<file path="config.mk">
export PLATFORM = ihp-sg13g2
export DESIGN_NAME = oven_cook_ctrl
export DESIGN_NICKNAME = d
export VERILOG_FILES = /design/src/rtl/oven_pkg.sv /design/src/rtl/bcd_down_counter_mmss.sv /design/src/rtl/oven_cook_ctrl.sv
export SDC_FILE = /design/constraint.sdc
export NUM_CORES = 1
export LEC_CHECK = 0
export CAP_MARGIN = 25
export CORE_MARGIN = 22
export CORE_UTILIZATION = 30
export CTS_BUF_LIST = sg13g2_buf_8
export DETAILED_ROUTE_END_ITERATION = 12
export DONT_BUFFER_PORTS = 1
export GPL_TIMING_DRIVEN = 0
export PLACE_DENSITY_LB_ADDON = 0.15
export SLEW_MARGIN = 25
export SYNTH_ARGS = -nofsm -noshare
export SYNTH_HDL_FRONTEND = slang
export SYNTH_HIERARCHICAL = 1
export SYNTH_SLANG_ARGS = --single-unit
</file>
<file path="constraint.sdc">
create_clock -name clk -period 2.45 [get_ports clk]
set_clock_uncertainty 0.05 [all_clocks]
set_input_delay 0.245 -clock clk [delete_from_list [all_inputs] [get_ports clk]]
set_output_delay 0.245 -clock clk [all_outputs]
set_load 0.01 [all_outputs]
</file>
<file path="src/rtl/oven_pkg.sv">
// Shared types and helpers for the oven cook-cycle controller:
// state encoding, BCD digit / temperature widths, mm:ss timer struct.
package oven_pkg;

    localparam int DIGIT_W         = 4;
    localparam int TEMP_W          = 10;
    localparam int AMBIENT_DEFAULT = 70;

    typedef enum logic [2:0] {
        IDLE    = 3'd0,
        ARMED   = 3'd1,
        PREHEAT = 3'd2,
        COOK    = 3'd3,
        PAUSED  = 3'd4,
        DONE    = 3'd5
    } state_t;

    typedef logic [DIGIT_W-1:0] digit_t;

    typedef struct packed {
        digit_t min_tens;
        digit_t min_ones;
        digit_t sec_tens;
        digit_t sec_ones;
    } mmss_t;

    // Saturate an entered digit to the largest legal value for its position
    function automatic digit_t clamp_digit(input digit_t d, input digit_t max_val);
        return (d > max_val) ? max_val : d;
    endfunction

    // Three already-clamped BCD digits to binary (0..999)
    function automatic logic [TEMP_W-1:0] bcd3_to_bin(input digit_t h, input digit_t t, input digit_t o);
        return TEMP_W'(h) * TEMP_W'(100) + TEMP_W'(t) * TEMP_W'(10) + TEMP_W'(o);
    endfunction

endpackage

</file>
<file path="src/rtl/bcd_down_counter_mmss.sv">
// Four-digit mm:ss BCD down-counter with clear, load, decrement-enable
// and a zero flag. Decrementing at 00:00 holds the count at 00:00.
module bcd_down_counter_mmss
    import oven_pkg::*;
(
    input  logic  clk,
    input  logic  rst,
    input  logic  clr,
    input  logic  load,
    input  logic  dec,
    input  mmss_t load_val,
    output mmss_t count,
    output logic  zero
);

    mmss_t count_dec;

    // Borrow chain: a zero digit wraps to its maximum and borrows from the digit above
    always_comb begin
        // NOTE: start from a full default so every path assigns every bit and no latch is inferred.
        count_dec = count;
        if (count.sec_ones != 4'd0) begin
            count_dec.sec_ones = count.sec_ones - 4'd1;
        end else begin
            count_dec.sec_ones = 4'd9;
            if (count.sec_tens != 4'd0) begin
                count_dec.sec_tens = count.sec_tens - 4'd1;
            end else begin
                count_dec.sec_tens = 4'd5;
                if (count.min_ones != 4'd0) begin
                    count_dec.min_ones = count.min_ones - 4'd1;
                end else begin
                    count_dec.min_ones = 4'd9;
                    count_dec.min_tens = count.min_tens - 4'd1;
                end
            end
        end
    end

    assign zero = (count == '0);

    // Count register: clear beats load beats decrement
    always_ff @(posedge clk) begin
        // NOTE: non-blocking assignments here so every flop samples pre-edge values.
        if (rst) begin
            count <= '0;
        end else if (clr) begin
            count <= '0;
        end else if (load) begin
            count <= load_val;
        end else if (dec && !zero) begin
            count <= count_dec;
        end
    end

endmodule

</file>
<file path="src/rtl/oven_cook_ctrl.sv">
// Cook-cycle sequencer: latches setpoint and mm:ss time from digit entry,
// preheats a simulated cavity, counts the timer down in COOK, drives a
// bang-bang heater, handles door pause / cancel and the end-of-cycle beep.
module oven_cook_ctrl
    import oven_pkg::*;
#(
    parameter int HEAT_STEP  = 25,
    parameter int COOL_STEP  = 10,
    parameter int AMBIENT    = AMBIENT_DEFAULT,
    parameter int BEEP_TICKS = 3
) (
    input  logic              clk,
    input  logic              rst,
    input  logic              tick_1hz,
    input  logic              entry_done,
    input  logic [3:0]        temp_d2,
    input  logic [3:0]        temp_d1,
    input  logic [3:0]        temp_d0,
    input  logic [3:0]        time_d3,
    input  logic [3:0]        time_d2,
    input  logic [3:0]        time_d1,
    input  logic [3:0]        time_d0,
    input  logic              start_btn,
    input  logic              cancel_btn,
    input  logic              door_open,
    output logic              heater_on,
    output logic              beep,
    output logic [3:0]        rem_d3,
    output logic [3:0]        rem_d2,
    output logic [3:0]        rem_d1,
    output logic [3:0]        rem_d0,
    output logic [TEMP_W-1:0] oven_temp,
    output logic [2:0]        state_o
);

    localparam int                BEEP_W     = $clog2(BEEP_TICKS + 1);
    localparam logic [BEEP_W-1:0] BEEP_LAST  = BEEP_W'(BEEP_TICKS - 1);
    localparam logic [TEMP_W-1:0] AMB_T      = TEMP_W'(AMBIENT);
    localparam logic [TEMP_W-1:0] COOL_T     = TEMP_W'(COOL_STEP);
    localparam logic [TEMP_W-1:0] COOL_FLOOR = TEMP_W'(AMBIENT + COOL_STEP);

    state_t              state;
    logic [TEMP_W-1:0]   setpoint;
    logic [BEEP_W-1:0]   beep_cnt;

    mmss_t               rem;
    mmss_t               load_val;
    logic                cnt_zero;
    logic                cnt_one;
    logic                cnt_clr;
    logic                cnt_load;
    logic                cnt_dec;

    logic [TEMP_W-1:0]   entry_setpoint;
    logic [TEMP_W:0]     heat_sum;
    logic [TEMP_W-1:0]   heat_next;
    logic [TEMP_W-1:0]   cool_next;

    logic                cancel_hit;
    logic                start_ok;
    logic                temp_low;

    // Entered digits are clamped before they reach either the timer or the setpoint
    assign load_val.min_tens = clamp_digit(time_d3, 4'd9);
    assign load_val.min_ones = clamp_digit(time_d2, 4'd9);
    assign load_val.sec_tens = clamp_digit(time_d1, 4'd5);
    assign load_val.sec_ones = clamp_digit(time_d0, 4'd9);
    assign entry_setpoint    = bcd3_to_bin(clamp_digit(temp_d2, 4'd9),
                                           clamp_digit(temp_d1, 4'd9),
                                           clamp_digit(temp_d0, 4'd9));

    assign cancel_hit = cancel_btn && (state != IDLE);
    assign start_ok   = start_btn && !door_open && !cnt_zero;
    assign temp_low   = (oven_temp < setpoint);
    assign cnt_one    = (rem == mmss_t'(16'h0001));

    // Saturating heat step and ambient-floored cool step
    assign heat_sum  = {1'b0, oven_temp} + (TEMP_W+1)'(HEAT_STEP);
    assign heat_next = (heat_sum > {1'b0, setpoint}) ? setpoint : heat_sum[TEMP_W-1:0];
    assign cool_next = (oven_temp >= COOL_FLOOR) ? (oven_temp - COOL_T) : AMB_T;

    // Timer strobes, following the same priority as the state machine below
    always_comb begin
        cnt_clr  = cancel_hit;
        cnt_load = 1'b0;
        cnt_dec  = 1'b0;
        if (!cancel_hit) begin
            case (state)
                IDLE:    cnt_load = entry_done;
                ARMED:   cnt_load = entry_done && !start_ok;
                COOK:    cnt_dec  = tick_1hz && !door_open;
                default: ;
            endcase
        end
    end

    bcd_down_counter_mmss u_timer (
        .clk      (clk),
        .rst      (rst),
        .clr      (cnt_clr),
        .load     (cnt_load),
        .dec      (cnt_dec),
        .load_val (load_val),
        .count    (rem),
        .zero     (cnt_zero)
    );

    // Setpoint latch: captured together with the timer digits
    always_ff @(posedge clk) begin
        if (rst) begin
            setpoint <= '0;
        end else if (cnt_load) begin
            setpoint <= entry_setpoint;
        end
    end

    // Cavity model: once per second, heat toward setpoint or cool toward ambient
    always_ff @(posedge clk) begin
        if (rst) begin
            oven_temp <= AMB_T;
        end else if (tick_1hz) begin
            oven_temp <= heater_on ? heat_next : cool_next;
        end
    end

    // Sequencer with registered heater/beep; heater only stays on while remaining in PREHEAT/COOK
    always_ff @(posedge clk) begin
        if (rst) begin
            state     <= IDLE;
            heater_on <= 1'b0;
            beep      <= 1'b0;
            beep_cnt  <= '0;
        end else begin
            heater_on <= 1'b0;
            beep      <= 1'b0;
            if (cancel_hit) begin
                state    <= IDLE;
                beep_cnt <= '0;
            end else begin
                case (state)
                    IDLE: begin
                        if (entry_done) state <= ARMED;
                    end
                    ARMED: begin
                        if (start_ok) state <= PREHEAT;
                    end
                    PREHEAT: begin
                        if (door_open) begin
                            state <= PAUSED;
                        end else begin
                            heater_on <= temp_low;
                            if (!temp_low) state <= COOK;
                        end
                    end
                    COOK: begin
                        if (door_open) begin
                            state <= PAUSED;
                        end else if (tick_1hz && (cnt_one || cnt_zero)) begin
                            state    <= DONE;
                            beep     <= 1'b1;
                            beep_cnt <= '0;
                        end else begin
                            heater_on <= temp_low;
                        end
                    end
                    PAUSED: begin
                        if (start_btn && !door_open) state <= PREHEAT;
                    end
                    DONE: begin
                        if (tick_1hz && (beep_cnt == BEEP_LAST)) begin
                            state    <= IDLE;
                            beep_cnt <= '0;
                        end else begin
                            beep <= 1'b1;
                            if (tick_1hz) beep_cnt <= beep_cnt + BEEP_W'(1);
                        end
                    end
                    default: state <= IDLE;
                endcase
            end
        end
    end

    assign rem_d3  = rem.min_tens;
    assign rem_d2  = rem.min_ones;
    assign rem_d1  = rem.sec_tens;
    assign rem_d0  = rem.sec_ones;
    assign state_o = state;

endmodule
</file>
==> results of run 1 <==
## where the power goes
part	internal, uW	switching (uW)
sequential	1100	131
clock	276	208
combinational	365	465
## sequential cells by signal, summed over array words and instances (netlist names)
| name | cells |
|---|---|
| beep | 1 |
| beep_cnt | 2 |
| heater_on | 1 |
| oven_temp | 10 |
| setpoint | 10 |
| state_o | 3 |
| u_timer/count | 16 |
## layout by cell type (no fill, tap or decap), types with 3 or more instances in the layout
master and count:
sg13g2_buf_4 6, sg13g2_and2_1 12, sg13g2_a21oi_1 59, sg13g2_or4_1 3, sg13g2_xnor2_1 15, sg13g2_nand2_1 43
sg13g2_and3_2 3, sg13g2_nand2b_1 26, sg13g2_dfrbpq_1 43, sg13g2_buf_8 14, sg13g2_nand3_1 24, sg13g2_a221oi_1 21
sg13g2_nor2_1 52, sg13g2_nor4_2 4, sg13g2_buf_1 53, sg13g2_nor4_1 12, sg13g2_mux2_1 15, sg13g2_inv_1 47
sg13g2_buf_2 10, sg13g2_a21o_1 11, sg13g2_nand4_1 8, sg13g2_or3_1 3, sg13g2_or2_1 11, sg13g2_xor2_1 5
sg13g2_o21ai_1 73, sg13g2_nand3b_1 6, sg13g2_a22oi_1 11, sg13g2_nor3_1 20, sg13g2_tiehi 43, sg13g2_nor2b_1 23
## cell type report
class / instances / area share (%)
sequential: 43 / 25.3
clock buffer: 9 / 2.55
multi-input combinational: 469 / 56.3
clock inverter: 5 / 0.327
timing repair buffer: 36 / 3.31
buffer: 39 / 5.41
inverter: 44 / 2.96
tie: 44 / 3.84
## worst reg2reg max path, delay by kind of cell, from the launching register on
family | cells | stage delay, ns
AO/OA/AOI/OAI | 5 | 0.70
buffers and inverters | 5 | 0.65
flip-flops | 1 | 0.26
multiplexers | 2 | 0.39
AND/OR/NAND/NOR | 1 | 0.10
## timing repair
item	4_1_cts	5_1_grt
pin swaps	3	2
hold buffers	0	0
endpoints found under the hold margin	0	0
gates resized for setup	3	5
endpoints found under the setup margin	15	15
setup buffers	3	6
## stage by stage
stage	setup WS [ns]	TNS [ns]	utilization [%]	total power, uW
6_report	0.156	0	34.0	2550
5_1_grt	-0.00673	-0.00713	34.0	2720
3_5_place_dp	-0.285	-2.08	32.7	2040
4_1_cts	0.0143	0	33.8	2560
2_1_floorplan	0.677	0	-	1810
3_3_place_gp	0.102	0	31.9	1990
## cells by family (layout without fill, tap and decap cells)
kind of cell           Yosys count  in the layout
flip-flops                      43             43
AND/OR/NAND/NOR                257            257
AO/OA/AOI/OAI                  177            177
buffers and inverters           83            133
other                            3             44
XOR/XNOR                        20             20
multiplexers                    15             15
## worst paths after layout
| check | start | to | slack, ns | cells after the start |
|---|---|---|---|---|
| worst max-delay path | oven_temp[1]$_SDFFE_PP1P_ | oven_temp[3]$_SDFFE_PP0P_ | 0.16 | 13 |
| worst min-delay path | time_d0[3] | u_timer/count[3]$_SDFFE_PP0P_ | 0.13 | 2 |
| worst max register to register | oven_temp[1]$_SDFFE_PP1P_ | oven_temp[3]$_SDFFE_PP0P_ | 0.16 | 13 |
| worst min register to register | beep_cnt[1]$_SDFFE_PP0P_ | beep_cnt[1]$_SDFFE_PP0P_ | 0.27 | 2 |
## per-layer routing
layer / GRT usage [%] / up-vias
Metal1: - / 2262
Metal2: 14.8 / 1980
Metal3: 9.58 / 88
Metal4: 0.0537 / 2
Metal5: 0 / -
==> results.yml, run 1 <==
synth:
  muxShareOfSynthArea_pct: 3.63
  average_footprint_of_a_synthesized_cell_um2: 12.5
  yosys.cell_types.count: 41
  synth_seq_area_share_pct: 28.1
  yosysWarningCount: 4
  synth.most_common_cell: "sg13g2_o21ai_1"
  synthTopCellsByArea: "sg13g2_dfrbpq_1 28%, sg13g2_o21ai_1 8.8%, sg13g2_a21oi_1 7.1%"
  post_synth_xor_area_fraction_pct: 3.87
  synthesized_area_fraction_occupied_by_ao_oa_aoi_and_oai_cells_pct: 23.9
  ys_seq_elements: 43
  synthTopCellsByCount: "73 x sg13g2_o21ai_1, 59 x sg13g2_a21oi_1, 52 x sg13g2_nor2_1, 43 x sg13g2_dfrbpq_1, 43 x sg13g2_nand2_1"
  dominantRegCellSynth: "sg13g2_dfrbpq_1"
  syn-cell-area_mm2: 0.00750
  post_synth_and_or_nand_nor_area_fraction_pct: 31.0
  combinational_family_with_the_most_area_after_synthesis: "simple AND/OR/NAND/NOR gates"
  synth_top_cell_by_area: "sg13g2_dfrbpq_1"
  postSynthCellCount: 598
  synth_top_cell_area_share_pct: 28.1
floorplanning:
  pin_count: 66
  design.core.area_mm2: 0.0245
  die_h_um: 202
  std_cell_rows: 41
  die-width_um: 202
  n_tap_cell: 0
  floorplan.initialDensity_pct: 30.6
  fp.dieArea_mm2: 0.0408
layout:
  finish.cell_count_without_fillers: 689
  post-route-cell-area_mm2: 0.00832
  register_area_mm2: 0.00211
  antennaDiodeCount: 0
  drive_above_1_share_pct: 6.68
  final_nets: 721
  area.growth.synth_to_final_pct: 11.0
  multi_input_comb_area_mm2: 0.00469
  fill_cells: 1670
power:
  power-per-cell-area_mw_per_mm2: 306
  power.static_leakage_uw: 1.03
  irDropWorstVdd_v: 0.00570
worst_setup_path:
  worst-endpoint-required_ns: 2.44
  cp-end-kind: "flop"
  crit_path_top_delay_cell: "sg13g2_dfrbpq_1"
  timing.critical_path.cells: "buf_16, buf_1, nand3_1, buf_4, a21oi_2, mux2_1, a221oi_1, o21ai_1, a221oi_1, buf_8, buf_2, mux2_1, a221oi_1"
  criticalPathCategory: "flop to flop"
  critPathArrivalTime_ns: 2.28
  timing.critical_path.fanout_max: 8
  critical_path.max_stage_delay_ns: 0.26
  cp_num_buf_inv: 5
  cp_top_family: "compound AO/OA/AOI/OAI gates"
  cp_common_cell: "sg13g2_a221oi_1"
  startpoint_type: "flop"
route:
  wl_per_cell_um: 26.7
  length_of_routed_metal4_wiring_um: 577
  dr.pass1.iters: 4
  detailroute.via_count: 4332
  routed-wl-metal3_um: 8220
  drc: 0
  routed_wirelength_um: 18400
  detail-route-antenna-nets: 0
  route.layer.metal2.wl_um: 9610
  post_drt_via_cell_ratio: 6.29
  drt_iter0_markers: 290
  dr.max_layer_used: "Metal5"
sta:
  finalCritPeriodShare_pct: 93.6
  timing_hold_violations_final: 0
  holdWs_ns: 0.134
  slew-limit-headroom_pct: 86.8
  timing_worst_slew_pin_value_ns: 0.332
  rsz_0062_raised_after_global_routing: "yes"
  setup_viol: 0
  fmax_ghz: 0.436
  period_minus_slack_ns: 2.29
  number_of_max_fanout_violations_in_the_final_report: 0
  timing_max_transition_violations_final: 0
placed_design:
  placed_cells_incl_taps: 666
  place.detailed.hpwl_um: 15000
  gp_congestion: 0.510
  place_area_mm2: 0.00799
  buffer_ports.inserted: 0
clock_tree:
  cts.root.buffer_cell: "sg13g2_buf_8"
  worst_skew_pair.late_latency_ns: 0.18
  clock_tree.htree_level_count: 3
  path_clk_slew_ns: 0.03
  clk_path_buf_depth: 2
  tritoncts_clock_tree: "done"
  cts_inserted_buffers: 9
  tritoncts_num_sinks: 43
hold_path:
  holdCritPathClass: "input port to flop"
grt:
  overflow: 0
  grt_pass1_vias: 4303
  grt_pass1_wl_um: 28500
  grt_max_degree: 10
  globalRouteTotalUtil_pct: 5.97
  antenna_found_initial: 0
job:
  max-cap-violations: 0
run_status:
  status: "complete, no violations"
Power figures use the tool's default switching activity.
==> run 2, diff against run 1 <==
--- a/config.mk
+++ b/config.mk
@@ -16,5 +16,4 @@
 export SLEW_MARGIN = 25
 export SYNTH_ARGS = -nofsm -noshare
 export SYNTH_HDL_FRONTEND = slang
-export SYNTH_HIERARCHICAL = 1
 export SYNTH_SLANG_ARGS = --single-unit
==> run 2 against run 1 <==
Compared with the run above:
- cell count shrank 0.29%
- utilization shrank 0.10 points
- fmax grew 4.2%
- count of clock-buffer cells in the layout is the same
- critical path depth is the same
- area after synthesis grew 0.63%
- combinational power shrank 7.5%
- first-iteration DRC count shrank 31%
- via count shrank 0.62%
- sequential share of layout area is the same
- worst hold slack lost 0.012 ns
- non-clock buffer count grew 6
- critical path type unchanged
- critical endpoint is now oven_temp[4]$_SDFFE_PP0P_
- largest power group unchanged
==> results.yml, run 2 <==
placed_design:
  placed_cells_incl_taps: 673
  buffer_ports.inserted: 0
  gp_congestion: 0.525
  place.detailed.hpwl_um: 15200
  place_area_mm2: 0.00806
  post-place-ws_ns: 0.118
floorplanning:
  fp.dieArea_mm2: 0.0410
  design.core.area_mm2: 0.0245
  die_h_um: 203
  die-width_um: 203
  std_cell_rows: 41
  n_tap_cell: 0
  floorplan.initialDensity_pct: 30.7
  pin_count: 66
layout:
  flip_flop_count_of_the_largest_register_all_copies_and_words_added: 16
  mostFrequentLayoutCell: "sg13g2_nor2_1"
  finish.cell_count_without_fillers: 687
  post-route-cell-area_mm2: 0.00832
  drive_above_1_share_pct: 7.57
  top_register: "u_timer.count"
  fin_util_pct: 33.9
  area.growth.synth_to_final_pct: 10.3
  biggest_regs: "u_timer.count x16, oven_temp x10, setpoint x10"
  antennaDiodeCount: 0
  final_cell_mix: "70 x sg13g2_nor2_1, 63 x sg13g2_o21ai_1, 50 x sg13g2_a21oi_1, 48 x sg13g2_buf_1, 48 x sg13g2_nand2_1"
  final_nets: 719
route:
  routed_wirelength_um: 18400
  detail-route-antenna-nets: 0
  post_drt_via_cell_ratio: 6.27
  dr.pass1.iters: 4
  drc: 0
  drt_iter0_markers: 201
  wl_per_cell_um: 26.8
  detailroute.via_count: 4305
job:
  max-cap-violations: 0
clock_tree:
  worst_skew_pair.late_latency_ns: 0.18
  cts.root.buffer_cell: "sg13g2_buf_8"
  path_clk_slew_ns: 0.03
  ctsHoldBuffers: 0
  cts_inserted_buffers: 9
  tritoncts_num_sinks: 43
  clk_path_buf_depth: 2
  tritoncts_clock_tree: "done"
  clock_tree.htree_level_count: 3
  post-cts-setup-buffer-count: 0
synth:
  synthesized_area_fraction_occupied_by_ao_oa_aoi_and_oai_cells_pct: 21.5
  syn-cell-area_mm2: 0.00755
  synth_seq_area_share_pct: 27.9
  combinational_family_with_the_most_area_after_synthesis: "simple AND/OR/NAND/NOR gates"
  muxShareOfSynthArea_pct: 2.65
  synthTopCellsByCount: "70 x sg13g2_nor2_1, 63 x sg13g2_o21ai_1, 50 x sg13g2_a21oi_1, 48 x sg13g2_nand2_1, 43 x sg13g2_dfrbpq_1"
  yosysWarningCount: 1
  synth_top_cell_area_share_pct: 27.9
  synth_top_cell_by_area: "sg13g2_dfrbpq_1"
  yosys.cell_types.count: 37
  synth.most_common_cell: "sg13g2_nor2_1"
  postSynthCellCount: 602
  ys_seq_elements: 43
  post_synth_xor_area_fraction_pct: 4.62
  synthTopCellsByArea: "sg13g2_dfrbpq_1 28%, sg13g2_o21ai_1 7.6%, sg13g2_nor2_1 6.7%"
  average_footprint_of_a_synthesized_cell_um2: 12.5
  dominantRegCellSynth: "sg13g2_dfrbpq_1"
  post_synth_and_or_nand_nor_area_fraction_pct: 33.8
grt:
  globalRouteTotalUtil_pct: 5.95
  overflow: 0
  grt_pass1_wl_um: 28400
  grt_pass1_vias: 4373
  antenna_found_initial: 0
  grt_max_degree: 9
sta:
  timing_hold_violations_final: 0
  worst_slack_ns: 0.249
  setup_viol: 0
  number_of_max_fanout_violations_in_the_final_report: 0
  totalNegativeSetupSlack_ns: 0
  timing_worst_slew_pin_value_ns: 0.381
  finalCritPeriodShare_pct: 89.8
  rsz_0062_raised_after_global_routing: "no"
  timing_max_transition_violations_final: 0
  period_minus_slack_ns: 2.20
  fmax_ghz: 0.454
  slew-limit-headroom_pct: 84.8
hold_path:
  whs_endpoint: "u_timer.count[15]$_SDFFE_PP0P_"
  hold_depth: 2
  holdCritPathClass: "input port to flop"
  min_from: "time_d3[3]"
power:
  power.static_leakage_uw: 1.03
  power-per-cell-area_mw_per_mm2: 288
  irDropWorstVdd_v: 0.00202
worst_setup_path:
  startpoint_type: "flop"
  worst-endpoint-required_ns: 2.46
  criticalPathCategory: "flop to flop"
  r2r-start: "oven_temp[2]$_SDFFE_PP1P_"
  r2r_slack_ns: 0.25
  reg2reg_depth: 13
  timing.critical_path.fanout_max: 8
  cp-startpoint: "oven_temp[2]$_SDFFE_PP1P_"
  critPathArrivalTime_ns: 2.21
  r2r-end: "oven_temp[4]$_SDFFE_PP0P_"
  cp-end-kind: "flop"
run_status:
  status: "complete, no violations"
run 2: report_power, final:
part / switching [uW] / internal [uW]
Sequential: 84.1 / 1080
Clock: 193 / 276
Combinational: 433 / 335
run 2: area by class of cell:
cell class	count	area, um2
fillers	1706	16200
multi-input cells	480	4740
flip-flops and latches	43	2110
plain buffers	52	572
tie cells	43	312
clock buffers	9	212
repair buffers	29	212
inverters	26	142
clock inverters	5	27.2
run 2: worst max path at each step:
stage | slack, ns | depth (start not counted) | endpoint
after floorplan | 0.71 | 12 | oven_temp[1]$_SDFFE_PP1P_
after global placement | 0.46 | 12 | oven_temp[1]$_SDFFE_PP1P_
after detailed placement | 0.12 | 13 | u_timer.count[11]$_SDFFE_PP0P_
after CTS | 0.1 | 13 | setpoint[6]$_SDFFE_PP0P_
after global routing | 0.10 | 13 | oven_temp[0]$_SDFFE_PP0P_
final | 0.25 | 13 | oven_temp[4]$_SDFFE_PP0P_
run 2: per-layer routing:
metal	vias up	routed length, um	track usage [%]
Metal1	2242	-	-
Metal2	1980	9430	14.1
Metal3	83	8580	10.2
Metal4	0	377	0
Metal5	-	0	0
run 2: timing repair:
item | in CTS | in global routing
hold endpoints to repair | 0 | 0
endpoints found under the setup margin | 0 | 16
resized for setup | 0 | 3
run 2: worst max-delay path: stages (launching register included):
cell and delay, ns:
sg13g2_dfrbpq_1 0.25, sg13g2_buf_16 0.11, sg13g2_buf_1 0.16, sg13g2_nand4_1 0.25, sg13g2_a21oi_1 0.17, sg13g2_xor2_1 0.11, sg13g2_nor2b_2 0.11, sg13g2_nor3_1 0.17
sg13g2_nand4_1 0.17, sg13g2_buf_4 0.12, sg13g2_and2_1 0.07, sg13g2_buf_2 0.09, sg13g2_o21ai_1 0.12, sg13g2_a21o_1 0.12
run 2: logic make-up (layout without fill, tap and decap cells):
group | after synthesis | after routing
multiplexers | 11 | 11
other | 1 | 43
XOR/XNOR | 24 | 24
buffers and inverters | 78 | 121
AND/OR/NAND/NOR | 284 | 284
AO/OA/AOI/OAI | 161 | 161
flip-flops | 43 | 43
run 2: per-stage QoR:
step | hold slack, ns | total power [uW]
after global placement | 0.254 | 1900
final | 0.122 | 2400
after detailed placement | 0.250 | 1930
after global routing | 0.100 | 2550
after CTS | 0.101 | 2430
after floorplan | 0.233 | 1720
==> run 3, diff against run 2 <==
--- a/config.mk
+++ b/config.mk
@@ -12,7 +12,7 @@
 export DETAILED_ROUTE_END_ITERATION = 12
 export DONT_BUFFER_PORTS = 1
 export GPL_TIMING_DRIVEN = 0
-export PLACE_DENSITY_LB_ADDON = 0.15
+export PLACE_DENSITY = 0.48
 export SLEW_MARGIN = 25
 export SYNTH_ARGS = -nofsm -noshare
 export SYNTH_HDL_FRONTEND = slang
==> run 3 against run 2 <==
Compared with the run above:
- die area unchanged
- fmax increased by 0.46%
- routed wire length increased by 2.3%
- cell count unchanged
- combinational power about the same
- worst hold slack improved by 0.0029 ns
- critical path depth unchanged
- clock power increased by 0.9%
- largest cell class unchanged
- register-to-register slack about the same
- critical path type unchanged
- sequential cell count unchanged
==> results.yml, run 3 (synthesis gave the netlist of run 2 again) <==
hold_path:
  holdCritPathClass: "input port to flop"
  min_from: "time_d3[3]"
  whs_endpoint: "u_timer.count[15]$_SDFFE_PP0P_"
  hold_depth: 2
clock_tree:
  clock_tree.htree_level_count: 3
  post-cts-setup-buffer-count: 0
  clk_path_buf_depth: 2
  cts.root.buffer_cell: "sg13g2_buf_8"
  tritoncts_num_sinks: 43
  cts_inserted_buffers: 9
  ctsHoldBuffers: 0
  cts_resized: 0
  worst_skew_pair.late_latency_ns: 0.18
  tritoncts_clock_tree: "done"
  path_clk_slew_ns: 0.03
worst_setup_path:
  cp_common_cell: "sg13g2_nand4_1"
  r2r-end: "oven_temp[4]$_SDFFE_PP0P_"
  critPathArrivalTime_ns: 2.20
  r2r-start: "oven_temp[2]$_SDFFE_PP1P_"
  r2r_slack_ns: 0.26
  worst-endpoint-required_ns: 2.46
  cp-end-kind: "flop"
  cp-startpoint: "oven_temp[2]$_SDFFE_PP1P_"
  reg2reg_depth: 13
  criticalPathCategory: "flop to flop"
  critical_path.max_stage_delay_ns: 0.26
  timing.critical_path.cells: "buf_16, buf_1, nand4_1, a21oi_1, xor2_1, nor2b_2, nor3_1, nand4_1, buf_4, and2_1, buf_2, o21ai_1, a21o_1"
  crit_path_top_delay_cell: "sg13g2_nand4_1"
  startpoint_type: "flop"
  timing.critical_path.fanout_max: 8
layout:
  flip_flop_count_of_the_largest_register_all_copies_and_words_added: 16
  mostFrequentLayoutCell: "sg13g2_nor2_1"
  final_cell_mix: "70 x sg13g2_nor2_1, 63 x sg13g2_o21ai_1, 50 x sg13g2_a21oi_1, 48 x sg13g2_nand2_1, 47 x sg13g2_buf_1"
  biggest_regs: "u_timer.count x16, oven_temp x10, setpoint x10"
  top_register: "u_timer.count"
  finish.cell_count_without_fillers: 687
  final_nets: 719
  post-route-cell-area_mm2: 0.00833
  antennaDiodeCount: 0
  area.growth.synth_to_final_pct: 10.3
  drive_above_1_share_pct: 7.71
placed_design:
  placed_cells_incl_taps: 673
  post-place-ws_ns: 0.0507
  gp_congestion: 0.526
  place_area_mm2: 0.00806
  buffer_ports.inserted: 0
  place.detailed.hpwl_um: 15400
floorplanning:
  fp.dieArea_mm2: 0.0410
  std_cell_rows: 41
  floorplan.initialDensity_pct: 30.7
  n_tap_cell: 0
  die_h_um: 203
  die-width_um: 203
  design.core.area_mm2: 0.0245
  pin_count: 66
sta:
  worst_slack_ns: 0.259
  timing_hold_violations_final: 0
  fmax_ghz: 0.456
  period_minus_slack_ns: 2.19
  setup_viol: 0
  timing_worst_slew_pin_value_ns: 0.355
  number_of_max_fanout_violations_in_the_final_report: 0
  finalCritPeriodShare_pct: 89.4
  totalNegativeSetupSlack_ns: 0
  slew-limit-headroom_pct: 85.8
  rsz_0062_raised_after_global_routing: "no"
  timing_max_transition_violations_final: 0
route:
  drc: 0
  wl_per_cell_um: 27.4
  drt_iter0_markers: 275
  detail-route-antenna-nets: 0
  routed_wirelength_um: 18800
  dr.pass1.iters: 4
  post_drt_via_cell_ratio: 6.38
  detailroute.via_count: 4386
power:
  irDropWorstVdd_v: 0.00397
  total_power_uw: 2410
  power.static_leakage_uw: 1.04
  power-per-cell-area_mw_per_mm2: 289
grt:
  grt_pass1_wl_um: 28800
  globalRouteTotalUtil_pct: 6.07
  grt.busiest_layer: "Metal2"
  globalRoutemetal3Util_pct: 9.79
  grt_max_degree: 9
  overflow: 0
  globalRoutemetal4Util_pct: 0.171
  antenna_found_initial: 0
  grt.metal2_usage_pct: 14.9
  grt_pass1_vias: 4322
job:
  max-cap-violations: 0
run_status:
  status: "complete, no violations"
==> run 3: changes by cell type in the layout (fill, tap and decap cells not counted) <==
cell,previous run,this run
sg13g2_buf_2,22,23
sg13g2_buf_1,48,47
==> run 3: worst max-delay path: cells and delay by family (launching register included) <==
kind | cells | cell delay [ns]
xor gates and xnor gates | 1 | 0.13
buffers and inverters | 4 | 0.48
and+or+nand+nor | 5 | 0.73
DFF | 1 | 0.25
AOI/OAI and AO/OA | 3 | 0.44
==> run 3: layout make-up <==
type	count	area, um2
fill	1683	16200
multi-input combinational	480	4740
sequential	43	2110
buffer	52	572
tie	43	312
timing repair buffer	29	214
clock buffer	9	212
inverter	26	142
clock inverter	5	27.2
==> run 3: metrics by stage <==
stage	hold WS, ns	utilization [%]
after floorplan	0.233	-
after global placement	0.250	32.0
after detailed placement	0.253	32.8
after CTS	0.105	33.8
after global routing	0.106	33.9
final	0.124	33.9
==> run 3: how the worst max path moves through the flow <==
stage | cells past startpoint | to | slack [ns]
4_1_cts | 13 | u_timer.count[3]$_SDFFE_PP0P_ | 0.02
5_1_grt | 13 | u_timer.count[13]$_SDFFE_PP0P_ | 0.1
6_report | 13 | oven_temp[4]$_SDFFE_PP0P_ | 0.26
3_3_place_gp | 12 | oven_temp[4]$_SDFFE_PP0P_ | 0.47
2_1_floorplan | 12 | oven_temp[1]$_SDFFE_PP1P_ | 0.71
3_5_place_dp | 13 | u_timer.count[3]$_SDFFE_PP0P_ | 0.05
==> run 3: power breakdown <==
part	internal [uW]	switching [uW]	total [uW]
registers	1080	85.5	1160
logic	336	433	769
clock network	276	198	474
==> run 3: metal layers <==
metal / wire (um) / vias up / part of all wire [%]
Metal1: - / 2248 / -
Metal2: 9710 / 2037 / 52
Metal5: 0 / - / 0
Metal3: 8460 / 101 / 45
Metal4: 624 / 0 / 3.3
